==> config.mk <==
export PLATFORM = ihp-sg13g2
export DESIGN_NAME = sound_scheduler
export DESIGN_NICKNAME = d
export VERILOG_FILES = /design/src/rtl/sound_scheduler.sv
export SDC_FILE = /design/constraint.sdc
export NUM_CORES = 1
export LEC_CHECK = 0
export BUFFER_PORTS_ARGS = -buffer_cell sg13g2_buf_2
export CAP_MARGIN = 10
export CORE_UTILIZATION = 30
export DETAILED_ROUTE_END_ITERATION = 6
export MAX_ROUTING_LAYER = Metal4
export SYNTH_ARGS = -nofsm -noshare
export SYNTH_HDL_FRONTEND = slang
export SYNTH_SLANG_ARGS = --single-unit
==> constraint.sdc <==
create_clock -name clk -period 1.6 [get_ports clk]
set_clock_uncertainty 0.1 [all_clocks]
set_input_delay 0 -clock clk [delete_from_list [all_inputs] [get_ports clk]]
set_output_delay 0 -clock clk [all_outputs]
set_load 0.005 [all_outputs]
==> src/rtl/sound_scheduler.sv <==
// sound_scheduler: shares one tone generator among lose/win/gate/hop events as timed melodies
// Optional feature macro: SOUND_PREEMPT_EN lets a higher-priority event cut a melody short.
module sound_scheduler #(
    parameter int NOTE_TICKS = 25000000,
    parameter int GAP_TICKS  = 2500000
) (
    input  logic       clk,
    input  logic       reset,
    input  logic       lose_req,
    input  logic       win_req,
    input  logic       gate_req,
    input  logic       hop_req,
    output logic [9:0] sound_freq_out,
    output logic       enable_sound,
    output logic       busy,
    output logic [3:0] grant
);
    typedef enum logic [1:0] {IDLE, TONE, GAP} state_t;
    localparam logic [25:0] NOTE_LOAD = 26'(NOTE_TICKS - 1);
    localparam logic [25:0] GAP_LOAD  = 26'(GAP_TICKS - 1);
    state_t      state, state_nxt;
    logic [3:0]  pending, pend_all, pick, src;
    logic [1:0]  note_idx, last_idx;
    logic [25:0] cnt;
    logic        take;
    logic [9:0]  rom_freq;
    assign pend_all = pending | {hop_req, gate_req, win_req, lose_req};
    // lowest set bit is the highest-priority request (bit 0 = lose)
    assign pick     = pend_all & (~pend_all + 4'd1);
    assign last_idx = (src[0] | src[1]) ? 2'd2 : src[2] ? 2'd1 : 2'd0;
`ifdef SOUND_PREEMPT_EN
    assign take = (state == IDLE) ? (pend_all != 4'd0) : (pick != 4'd0 && pick < src);
`else
    assign take = (state == IDLE) && (pend_all != 4'd0);
`endif
    // state register
    always_ff @(posedge clk or posedge reset) begin
        if (reset) state <= IDLE;
        else       state <= state_nxt;
    end
    // next-state decision: a grant always restarts at the first note
    always_comb begin
        state_nxt = take ? TONE :
                    (state == TONE) ? ((cnt == 26'd0) ? GAP : TONE) :
                    (state == GAP)  ? ((cnt == 26'd0) ? ((note_idx == last_idx) ? IDLE : TONE) : GAP) :
                    IDLE;
    end
    // pending latch, granted source, note index and tick counter
    always_ff @(posedge clk or posedge reset) begin
        if (reset) begin
            pending  <= 4'd0;
            src      <= 4'd0;
            note_idx <= 2'd0;
            cnt      <= 26'd0;
        end else begin
            pending <= take ? (pend_all & ~pick) : pend_all;
            if (take) begin
                src      <= pick;
                note_idx <= 2'd0;
                cnt      <= NOTE_LOAD;
            end else if (state != IDLE) begin
                if (cnt != 26'd0)
                    cnt <= cnt - 26'd1;
                else if (state == TONE)
                    cnt <= GAP_LOAD;
                else if (note_idx != last_idx) begin
                    note_idx <= note_idx + 2'd1;
                    cnt      <= NOTE_LOAD;
                end
            end
        end
    end
    // melody ROM lookup and output decode from registered state
    always_comb begin
        rom_freq = 10'd0;
        case (src)
            4'b0001: rom_freq = (note_idx == 2'd0) ? 10'd950 : (note_idx == 2'd1) ? 10'd800 : 10'd650;
            4'b0010: rom_freq = (note_idx == 2'd0) ? 10'd500 : (note_idx == 2'd1) ? 10'd400 : 10'd300;
            4'b0100: rom_freq = (note_idx == 2'd0) ? 10'd700 : 10'd600;
            4'b1000: rom_freq = 10'd300;
            default: rom_freq = 10'd0;
        endcase
        enable_sound   = (state == TONE);
        sound_freq_out = (state == TONE) ? rom_freq : 10'd0;
        busy           = (state != IDLE);
        grant          = (state != IDLE) ? src : 4'd0;
    end
endmodule
==> flow_metrics.env, run 1 <==
export IMPL_numCtsBuffers=9
export IMPL_via_count=2190
export IMPL_syn_area_sq_um=4260
export IMPL_drive_gt1_share_pct=13.17
export IMPL_grt_overflow=0
export IMPL_initial_core_util_pct=30.66
export IMPL_cp_max_fo=7
export IMPL_cts_root_buffer="buf_4"
export IMPL_die_w_um=154.2
export IMPL_htree_levels=3
export IMPL_yosys_area_share_xor_xnor_pct=0.3407
export IMPL_n_tap_cell=0
export IMPL_grt_max_degree=9
export IMPL_slew_headroom_pct=86.64
export IMPL_drv_fanout=0
export IMPL_ir_drop_v=0.002692
export IMPL_fin_tns_setup_ns=0
export IMPL_synth_comb_area_leader="simple AND/OR/NAND/NOR gates"
export IMPL_rows=31
export IMPL_grt_pass1_wl_um=12730
export IMPL_yosys_area_top_type="dfrbpq_1"
export IMPL_p_per_area_nw_per_um2=375.1
export IMPL_core_sq_um=13890
export IMPL_slew_viol_final=0
export IMPL_dieArea_sq_um=23770
export IMPL_syn_avg_cell_area_sq_um=14.49
export IMPL_diodes=0
export IMPL_drt_wl_total_um=7603
export IMPL_arrival_ns=1.55
export IMPL_final_cells=357
export IMPL_dr_pass1_iters=4
export IMPL_multiInputGateArea_sq_um=2112
export IMPL_rsz0062_at_grt="false"
export IMPL_drv_cap=0
export IMPL_synth_compound_area_share_pct=19.58
export IMPL_synthTopCellsByCount="o21ai_1 (45), dfrbpq_1 (38), nor2_1 (35)"
export IMPL_yosys_warnings=1
export IMPL_place_port_buffers=20
export IMPL_wl_per_cell_um=21.30
export IMPL_cts_tree="built"
export IMPL_post_drt_via_cell_ratio=6.134
export IMPL_clock_path_buffers=2
export IMPL_pin_count=22
export IMPL_yosys_top_cells_area="dfrbpq_1 (44%), o21ai_1 (9.6%), nor2_1 (6.0%)"
export IMPL_status="finished, final reports clean"
export IMPL_start_kind="flip-flop"
export IMPL_layout_min_cycle_time_ns=1.543
export IMPL_antenna_found_initial=0
export IMPL_clock_latency_ns=0.23
export IMPL_worstSetupPathType="reg2reg"
export IMPL_grt_pass1_vias=2241
export IMPL_drc=0
export IMPL_place_congestion=0.5650
export IMPL_ant_nets=0
export IMPL_synth_mux_area_share_pct=0.8519
export IMPL_grt_use_total_pct=6.512
export IMPL_fillers=919
export IMPL_setup_violations=0
export IMPL_wl_metal3_um=3343
export IMPL_nets=363
export IMPL_finalCritPeriodShare_pct=96.41
export IMPL_clkSinkCount=38
export IMPL_synth_seq_area_share_pct=43.70
export IMPL_syn_inst=294
export IMPL_pre_cts_slack_ns=0.02275
export IMPL_dp_cells=337
export IMPL_wl_metal4_um=148
export IMPL_end_kind="flip-flop"
export IMPL_seqCellArea_sq_um=1862
export IMPL_power_leakage_uw=0.5853
export IMPL_setup_slack_ns=0.05742
export IMPL_finalHoldViolCount=0
export IMPL_synthDistinctLibCells=33
export IMPL_cp_required_ns=1.61
export IMPL_hpwl_um=5929
export IMPL_ys_ff_latch=38
export IMPL_tightest_slew_ns=0.3350
export IMPL_netlist_area_leader_share_pct=43.70
export IMPL_path_clk_slew_ns=0.04
export IMPL_top_layer="Metal4"
export IMPL_synth_nets=300
export IMPL_die_h_um=154.2
export IMPL_wl_metal2_um=4111
export IMPL_ys_flop_type="dfrbpq_1"
export IMPL_min_path_type="reg2reg"
export IMPL_yosys_area_share_simple_pct=28.62
export IMPL_drt_initial_drc_count=109
export IMPL_yosysMostFrequentCell="o21ai_1"
export IMPL_area_delta_synth_final_pct=12.95
export IMPL_timing_fmax_mhz=648.3
## cells in the final DEF, fill, tap and decap left out, types with 4 or more instances in the layout
cell type      count
dlygate4sd3_1      6
o21ai_1           45
dfrbpq_1          38
nand2_1           14
a22oi_1           10
nand3_1            5
buf_2             24
and2_1            13
nand4_1            4
a21oi_1           28
nor2_1            33
nor4_1             4
nand2b_1          14
nor2_2             4
nor2b_1            8
buf_1             36
inv_1             20
a21o_1             5
buf_4             10
nor3_1            12
## state kept, by name, summed over array words and instances, names as in the netlist
| register | flops |
|---|---|
| src | 4 |
| cnt | 26 |
| state | 2 |
| pending | 4 |
| note_idx | 2 |
## power breakdown
part / internal, uW / switching [uW] / total [uW]
Clock: 210 / 217 / 427
Combinational: 43.5 / 41.3 / 84.9
Sequential: 1260 / 31.4 / 1290
Total: 1510 / 290 / 1800
## worst max-delay path, stage by stage (launching register included)
cell,delay [ns]
dfrbpq_1,0.21
nor4_2,0.19
nand4_1,0.12
buf_2,0.12
nor3_2,0.14
a22oi_1,0.24
buf_2,0.16
a21oi_1,0.07
a21o_1,0.08
## final timing paths
check	from	slack, ns	endpoint	cells after the start
max	cnt[15]$_DFFE_PP0P_	0.06	cnt[16]$_DFFE_PP0P_	8
min	cnt[25]$_DFFE_PP0P_	0.19	cnt[25]$_DFFE_PP0P_	2
max reg2reg	cnt[15]$_DFFE_PP0P_	0.06	cnt[16]$_DFFE_PP0P_	8
min reg2reg	cnt[25]$_DFFE_PP0P_	0.19	cnt[25]$_DFFE_PP0P_	2
max in group asynchronous	reset	0.60	cnt[18]$_DFFE_PP0P_	5
min in group asynchronous	reset	0.30	cnt[25]$_DFFE_PP0P_	3
## cell families (layout without fill, tap and decap cells)
kind of cell	count (synthesis)	in the layout
XOR/XNOR	1	1
flip-flops	38	38
buffers and inverters	33	96
other	1	1
AND/OR/NAND/NOR	131	131
multiplexers	2	2
AO/OA/AOI/OAI	88	88
## metrics by stage
stage | power [uW] | instance area [sq um] | util (%) | hold slack [ns]
2_1_floorplan | 1351 | 4260 | - | 0.02533
3_3_place_gp | 1379 | 4532 | 32.62 | 0.1102
3_5_place_dp | 1382 | 4532 | 32.62 | 0.1094
4_1_cts | 1818 | 4772 | 34.35 | 0.1945
5_1_grt | 1875 | 4812 | 34.64 | 0.2203
6_report | 1805 | 4812 | 34.64 | 0.1940
## cell type report
type / count / share of cell area [%]
multi-input cells: 222 / 43.89
flip-flops and latches: 38 / 38.69
inverters: 18 / 2.036
clock inverters: 2 / 0.2262
clock buffers: 9 / 2.715
tie cells: 1 / 0.1508
repair buffers: 67 / 12.29
## per-layer routing
metal	vias to the layer above	GRT usage, %
Metal1	1177	-
Metal2	985	11.80
Metal3	28	7.415
Metal4	0	0.03863
Metal5	-	-
## what timing repair did
| item | in CTS | in global routing |
|---|---|---|
| setup buffers | 0 | 3 |
| gates resized for setup | 0 | 3 |
| hold buffers | 6 | 0 |
| setup endpoints to repair | 0 | 24 |
| endpoints found under the hold margin | 9 | 0 |
Power figures use the tool's default switching activity.
==> run 2: changes to the inputs <==
==> constraint.sdc (replaced) <==
create_clock -name clk -period 1.6 [get_ports clk]
set_clock_uncertainty 0.1 [all_clocks]
set_input_delay 0.32 -clock clk [delete_from_list [all_inputs] [get_ports clk]]
set_output_delay 0.32 -clock clk [all_outputs]
set_load 0.005 [all_outputs]
==> run 2 against run 1 <==
Against the previous run:
- utilization up 0.37 points
- cell count unchanged
- non-clock buffer count unchanged
- design area up 1.1%
- sequential share of layout area down 0.25 points
- critical endpoint is now cnt[8]$_DFFE_PP0P_
- wire length up 8.0%
- die area unchanged
- critical path depth unchanged
- flip-flop and latch count unchanged
- power up 0.20%
- first-iteration DRC count down 24%
- register-to-register slack better by 0.02 ns
==> flow_metrics.env, run 2 (synthesis results as in run 1) <==
export IMPL_status="finished, final reports clean"
export IMPL_hp_start="hop_req"
export IMPL_clock_latency_ns=0.23
export IMPL_end_kind="flip-flop"
export IMPL_switching_share_pct=16.43
export IMPL_slew_headroom_pct=88.66
export IMPL_drc=0
export IMPL_finalCritPeriodShare_pct=95.09
export IMPL_ir_drop_v=0.007075
export IMPL_pwr_share_comb_pct=4.4
export IMPL_final_cells=357
export IMPL_antenna_found_initial=0
export IMPL_timing_fmax_mhz=657.3
export IMPL_regMostFlops="cnt"
export IMPL_reg2reg_from="cnt[16]$_DFFE_PP0P_"
export IMPL_post_drt_via_cell_ratio=6.227
export IMPL_numCtsBuffers=9
export IMPL_largest_register_ffs=26
export IMPL_crit_chain="nor4_2, nand4_1, buf_2, nor3_2, buf_1, nor2_2, o21ai_1, a22oi_1"
export IMPL_dr_pass1_iters=4
export IMPL_rows=31
export IMPL_setup_violations=0
export IMPL_pwr_share_clk_pct=24.2
export IMPL_dp_cells=338
export IMPL_pin_count=22
export IMPL_use_metal3_pct=7.871
export IMPL_cts_root_buffer="buf_4"
export IMPL_area_delta_synth_final_pct=14.14
export IMPL_rr_worst_depth=8
export IMPL_drt_wl_total_um=8215
export IMPL_cp_required_ns=1.61
export IMPL_diodes=0
export IMPL_arrival_ns=1.53
export IMPL_htree_levels=3
export IMPL_finalPower_uw=1808
export IMPL_r2r_end="cnt[8]$_DFFE_PP0P_"
export IMPL_rsz0062_at_grt="false"
export IMPL_grtUsagemetal4_pct=0
export IMPL_layout_min_cycle_time_ns=1.521
export IMPL_netSwitchingPower_uw=297.1
export IMPL_cp_max_fo=5
export IMPL_seq_power_share_pct=71.5
export IMPL_drive_gt1_share_pct=19.33
export IMPL_drt_initial_drc_count=83
export IMPL_pre_cts_slack_ns=-0.02005
export IMPL_final_common_cell="o21ai_1"
export IMPL_hold_path_depth=3
export IMPL_drv_fanout=0
export IMPL_grt_use_total_pct=6.699
export IMPL_grt_pass1_vias=2272
export IMPL_p_int_uw=1511
export IMPL_critPathMaxStageDelay_ns=0.20
export IMPL_dieArea_sq_um=23770
export IMPL_clock_path_buffers=2
export IMPL_layout_common_cells="o21ai_1 (45), dfrbpq_1 (34), nor2_1 (32)"
export IMPL_p_per_area_nw_per_um2=371.9
export IMPL_drv_cap=0
export IMPL_core_sq_um=13890
export IMPL_path_clk_slew_ns=0.04
export IMPL_place_congestion=0.5714
export IMPL_clkSinkCount=38
export IMPL_critPathBufInv=2
export IMPL_nets=363
export IMPL_setup_slack_ns=0.07858
export IMPL_min_path_type="in2reg"
export IMPL_wl_per_cell_um=23.01
export IMPL_tightest_slew_ns=0.2844
export IMPL_die_w_um=154.2
export IMPL_ant_nets=0
export IMPL_grt_overflow=0
export IMPL_largestRegisters="cnt: 26 flops, pending: 4 flops, src: 4 flops"
export IMPL_place_port_buffers=20
export IMPL_initial_core_util_pct=30.66
export IMPL_die_h_um=154.2
export IMPL_finalHoldViolCount=0
export IMPL_cp_top_family="simple AND/OR/NAND/NOR gates"
export IMPL_grt_max_degree=9
export IMPL_start_kind="flip-flop"
export IMPL_power_leakage_uw=0.5807
export IMPL_slew_viol_final=0
export IMPL_grt_pass1_wl_um=13350
export IMPL_busiest_layer="Metal2"
export IMPL_worstSetupPathType="reg2reg"
export IMPL_ff2ff_setup_slack_ns=0.08
export IMPL_use_metal2_pct=11.86
export IMPL_hpwl_um=6216
export IMPL_cts_tree="built"
export IMPL_cp_slowest_cell="dfrbpq_1"
export IMPL_min_to="pending[3]$_DFF_PP0_"
export IMPL_n_tap_cell=0
export IMPL_via_count=2223
run 2: changes by cell type in the layout (fill, tap and decap cells not counted), moves of 2 or more:
cell,change
buf_2,+5
buf_1,-6
nand2b_1,-2
nand2b_2,+2
dfrbpq_2,+4
dlygate4sd3_1,-6
buf_4,+6
dfrbpq_1,-4
run 2: through the flow:
step                util (%)  hold WS [ns]  area, sq um  setup TNS (ns)
floorplan                  -        0.1577         4260               0
global placement       32.83        0.1807         4561               0
detailed placement     32.83        0.1854         4561        -0.05523
CTS                    34.15        0.1895         4745               0
global route           35.00        0.1959         4863               0
finish                 35.00        0.1991         4863               0
run 2: tightest hold or removal path, cell delays in order:
cell,delay (ns)
buf_2,0.05
nor2_1,0.04
a21oi_1,0.05
run 2: routing by layer:
| metal | up-vias | part of all wire (%) | wire (um) |
|---|---|---|---|
| Metal5 | - | 0 | 0 |
| Metal4 | 0 | 1.6 | 129 |
| Metal3 | 33 | 44 | 3653 |
| Metal2 | 1018 | 54 | 4432 |
| Metal1 | 1172 | - | - |
run 2: timing repair:
action	4_1_cts	5_1_grt
gates resized for setup	5	20
setup buffers	3	5
hold buffers	0	0
pin swaps	2	6
setup endpoints to repair	12	35
run 2: how the worst max path moves through the flow:
stage | startpoint | to | slack, ns | depth (start not counted)
finish | cnt[16]$_DFFE_PP0P_ | cnt[8]$_DFFE_PP0P_ | 0.08 | 8
global route | cnt[16]$_DFFE_PP0P_ | cnt[10]$_DFFE_PP0P_ | 0.0003 | 8
floorplan | cnt[15]$_DFFE_PP0P_ | cnt[11]$_DFFE_PP0P_ | 0.16 | 8
detailed placement | cnt[15]$_DFFE_PP0P_ | cnt[13]$_DFFE_PP0P_ | -0.02 | 7
global placement | cnt[4]$_DFFE_PP0P_ | cnt[18]$_DFFE_PP0P_ | 0.03 | 7
CTS | src[0]$_DFFE_PP0P_ | sound_freq_out[5] | 0.003 | 7
run 2: cell type report:
class / instances / area (sq um)
flip-flops and latches: 38 / 1869
repair buffers: 67 / 606.0
tie cells: 1 / 7.258
inverters: 18 / 99.79
clock buffers: 9 / 130.6
clock inverters: 2 / 10.89
fillers: 932 / 9030
multi-input cells: 222 / 2139
run 2: power by group through the flow:
stage	Sequential, uW	Clock [uW]	Combinational [uW]
after CTS	1290	450	78.8
after detailed placement	1300	0	78.8
after floorplan	1300	0	55.1
final	1290	437	79.0
after global placement	1300	0	75.2
after global routing	1300	486	89.2
==> run 3: changes to the inputs <==
--- a/config.mk
+++ b/config.mk
@@ -7,6 +7,7 @@
 export LEC_CHECK = 0
 export BUFFER_PORTS_ARGS = -buffer_cell sg13g2_buf_2
 export CAP_MARGIN = 10
+export CORE_MARGIN = 35
 export CORE_UTILIZATION = 30
 export DETAILED_ROUTE_END_ITERATION = 6
 export MAX_ROUTING_LAYER = Metal4
==> run 3 against run 2 <==
Against the previous run:
- cell count unchanged
- utilization increased by 0.78 points
- flip-flop and latch count unchanged
- clock power down 4%
- largest cell class unchanged
- non-clock buffer count did not move
- sequential power barely moved
- clock-buffer cell count stayed put
- maximum frequency is 2.3% lower
- combinational power grew 1%
- hold slack worse by 0.0054 ns
==> flow_metrics.env, run 3 (synthesis results as in run 1) <==
export IMPL_drv_cap=0
export IMPL_hpwl_um=6445
export IMPL_place_congestion=0.5621
export IMPL_place_port_buffers=20
export IMPL_grt_overflow=0
export IMPL_drt_initial_drc_count=102
export IMPL_layout_common_cells="o21ai_1 (45), nor2_1 (34), buf_1 (34)"
export IMPL_pin_count=22
export IMPL_clkSinkCount=38
export IMPL_die_h_um=189.2
export IMPL_ff2ff_setup_slack_ns=0.11
export IMPL_dieArea_sq_um=35780
export IMPL_cp_top_family="simple AND/OR/NAND/NOR gates"
export IMPL_core_sq_um=13500
export IMPL_layout_min_cycle_time_ns=1.557
export IMPL_slew_headroom_pct=87.98
export IMPL_grt_max_degree=9
export IMPL_cp_max_fo=5
export IMPL_p_per_area_nw_per_um2=371.2
export IMPL_r2r_end="cnt[8]$_DFFE_PP0P_"
export IMPL_clock_latency_ns=0.23
export IMPL_critPathMaxStageDelay_ns=0.21
export IMPL_critPathCapture="sound_freq_out[5]"
export IMPL_cp_required_ns=1.18
export IMPL_rr_worst_depth=8
export IMPL_ant_nets=0
export IMPL_antenna_found_initial=0
export IMPL_final_common_cell="o21ai_1"
export IMPL_nets=363
export IMPL_cts_tree="built"
export IMPL_path_clk_slew_ns=0.04
export IMPL_seqCellArea_sq_um=1871
export IMPL_htree_levels=3
export IMPL_grt_pass1_wl_um=13080
export IMPL_largestRegisters="cnt: 26 flops, pending: 4 flops, src: 4 flops"
export IMPL_cp_slowest_cell="dfrbpq_2"
export IMPL_critPathBufInv=2
export IMPL_reg2reg_from="cnt[16]$_DFFE_PP0P_"
export IMPL_initial_core_util_pct=31.56
export IMPL_grt_use_total_pct=4.338
export IMPL_grt_pass1_vias=2151
export IMPL_clock_path_buffers=2
export IMPL_arrival_ns=1.14
export IMPL_largest_register_ffs=26
export IMPL_rows=30
export IMPL_finalHoldViolCount=0
export IMPL_rsz0062_at_grt="true"
export IMPL_multiInputGateArea_sq_um=2134
export IMPL_worstSetupPathType="reg2out"
export IMPL_fillers=906
export IMPL_end_kind="output port"
export IMPL_ir_drop_v=0.003606
export IMPL_drive_gt1_share_pct=18.21
export IMPL_critPathLaunch="src[0]$_DFFE_PP0P_"
export IMPL_cts_root_buffer="buf_4"
export IMPL_power_leakage_uw=0.5564
export IMPL_wl_per_cell_um=23.25
export IMPL_status="finished, final reports clean"
export IMPL_tightest_slew_ns=0.3014
export IMPL_ctsHoldBuffers=0
export IMPL_slew_viol_final=0
export IMPL_drc=0
export IMPL_start_kind="flip-flop"
export IMPL_dr_pass1_iters=4
export IMPL_regMostFlops="cnt"
export IMPL_diodes=0
export IMPL_timing_fmax_mhz=642.5
export IMPL_area_delta_synth_final_pct=13.37
export IMPL_post_drt_via_cell_ratio=6.193
export IMPL_drv_fanout=0
export IMPL_via_count=2211
export IMPL_hold_ws_ns=0.1936
export IMPL_drt_wl_total_um=8301
export IMPL_setup_violations=0
export IMPL_min_path_type="reg2reg"
export IMPL_die_w_um=189.2
export IMPL_crit_chain="buf_1, nand2b_1, nor3_1, a21oi_1, o21ai_1, and2_1, buf_2"
export IMPL_finalCritPeriodShare_pct=97.28
export IMPL_n_tap_cell=0
export IMPL_numCtsBuffers=9
export IMPL_cp_num_cells=7
export IMPL_final_core_utilization_pct=35.78
==> run 3: worst min-delay path by stage <==
stage	endpoint	from	cells past startpoint	slack, ns
5_1_grt	src[1]$_DFFE_PP0P_	lose_req	3	0.17
4_1_cts	src[1]$_DFFE_PP0P_	lose_req	3	0.18
6_report	cnt[25]$_DFFE_PP0P_	cnt[25]$_DFFE_PP0P_	2	0.19
2_1_floorplan	cnt[25]$_DFFE_PP0P_	cnt[25]$_DFFE_PP0P_	2	0.16
3_3_place_gp	cnt[22]$_DFFE_PP0P_	cnt[22]$_DFFE_PP0P_	2	0.19
3_5_place_dp	cnt[25]$_DFFE_PP0P_	cnt[25]$_DFFE_PP0P_	2	0.18
==> run 3: power breakdown <==
part           switching [uW]  internal (uW)  total, uW
Clock                     210            209        420
Combinational            41.1           39.0       80.1
Sequential               30.4           1260       1290
==> run 3: timing repair <==
action | 4_1_cts | 5_1_grt
pin swaps | 0 | 6
endpoints found under the setup margin | 10 | 33
setup buffers | 0 | 9
gates resized for setup | 7 | 13
==> run 3: area by class of cell <==
cell class | instances | area share (%)
multi-input cells | 222 | 44.18
clock inverters | 2 | 0.2254
tie cells | 1 | 0.1503
flip-flops and latches | 38 | 38.73
repair buffers | 67 | 11.95
clock buffers | 9 | 2.705
inverters | 18 | 2.066
==> run 3: worst register-to-register path, stage delays in order (launching register included) <==
cell	delay [ns]
dfrbpq_1	0.20
nor4_2	0.18
nand4_1	0.12
buf_2	0.12
nor3_2	0.14
buf_1	0.14
nor2_1	0.12
o21ai_1	0.16
a22oi_1	0.09
==> run 3: per-stage QoR <==
stage	instances	power [uW]	cell area (sq um)	TNS, ns	setup WS (ns)
2_1_floorplan	294	1351	4260	0	0.1613
3_3_place_gp	337	1380	4543	0	0.03781
3_5_place_dp	337	1384	4543	0	0.0005556
4_1_cts	348	1805	4710	-0.002240	-0.002240
5_1_grt	357	1864	4830	-0.1544	-0.08304
6_report	357	1793	4830	0	0.04348
==> run 3: metal layers <==
metal	vias to the layer above	global-route usage (%)	wire, um
Metal3	38	4.932	3548
Metal5	-	-	0
Metal2	995	7.929	4552
Metal1	1178	-	-
Metal4	0	0	199
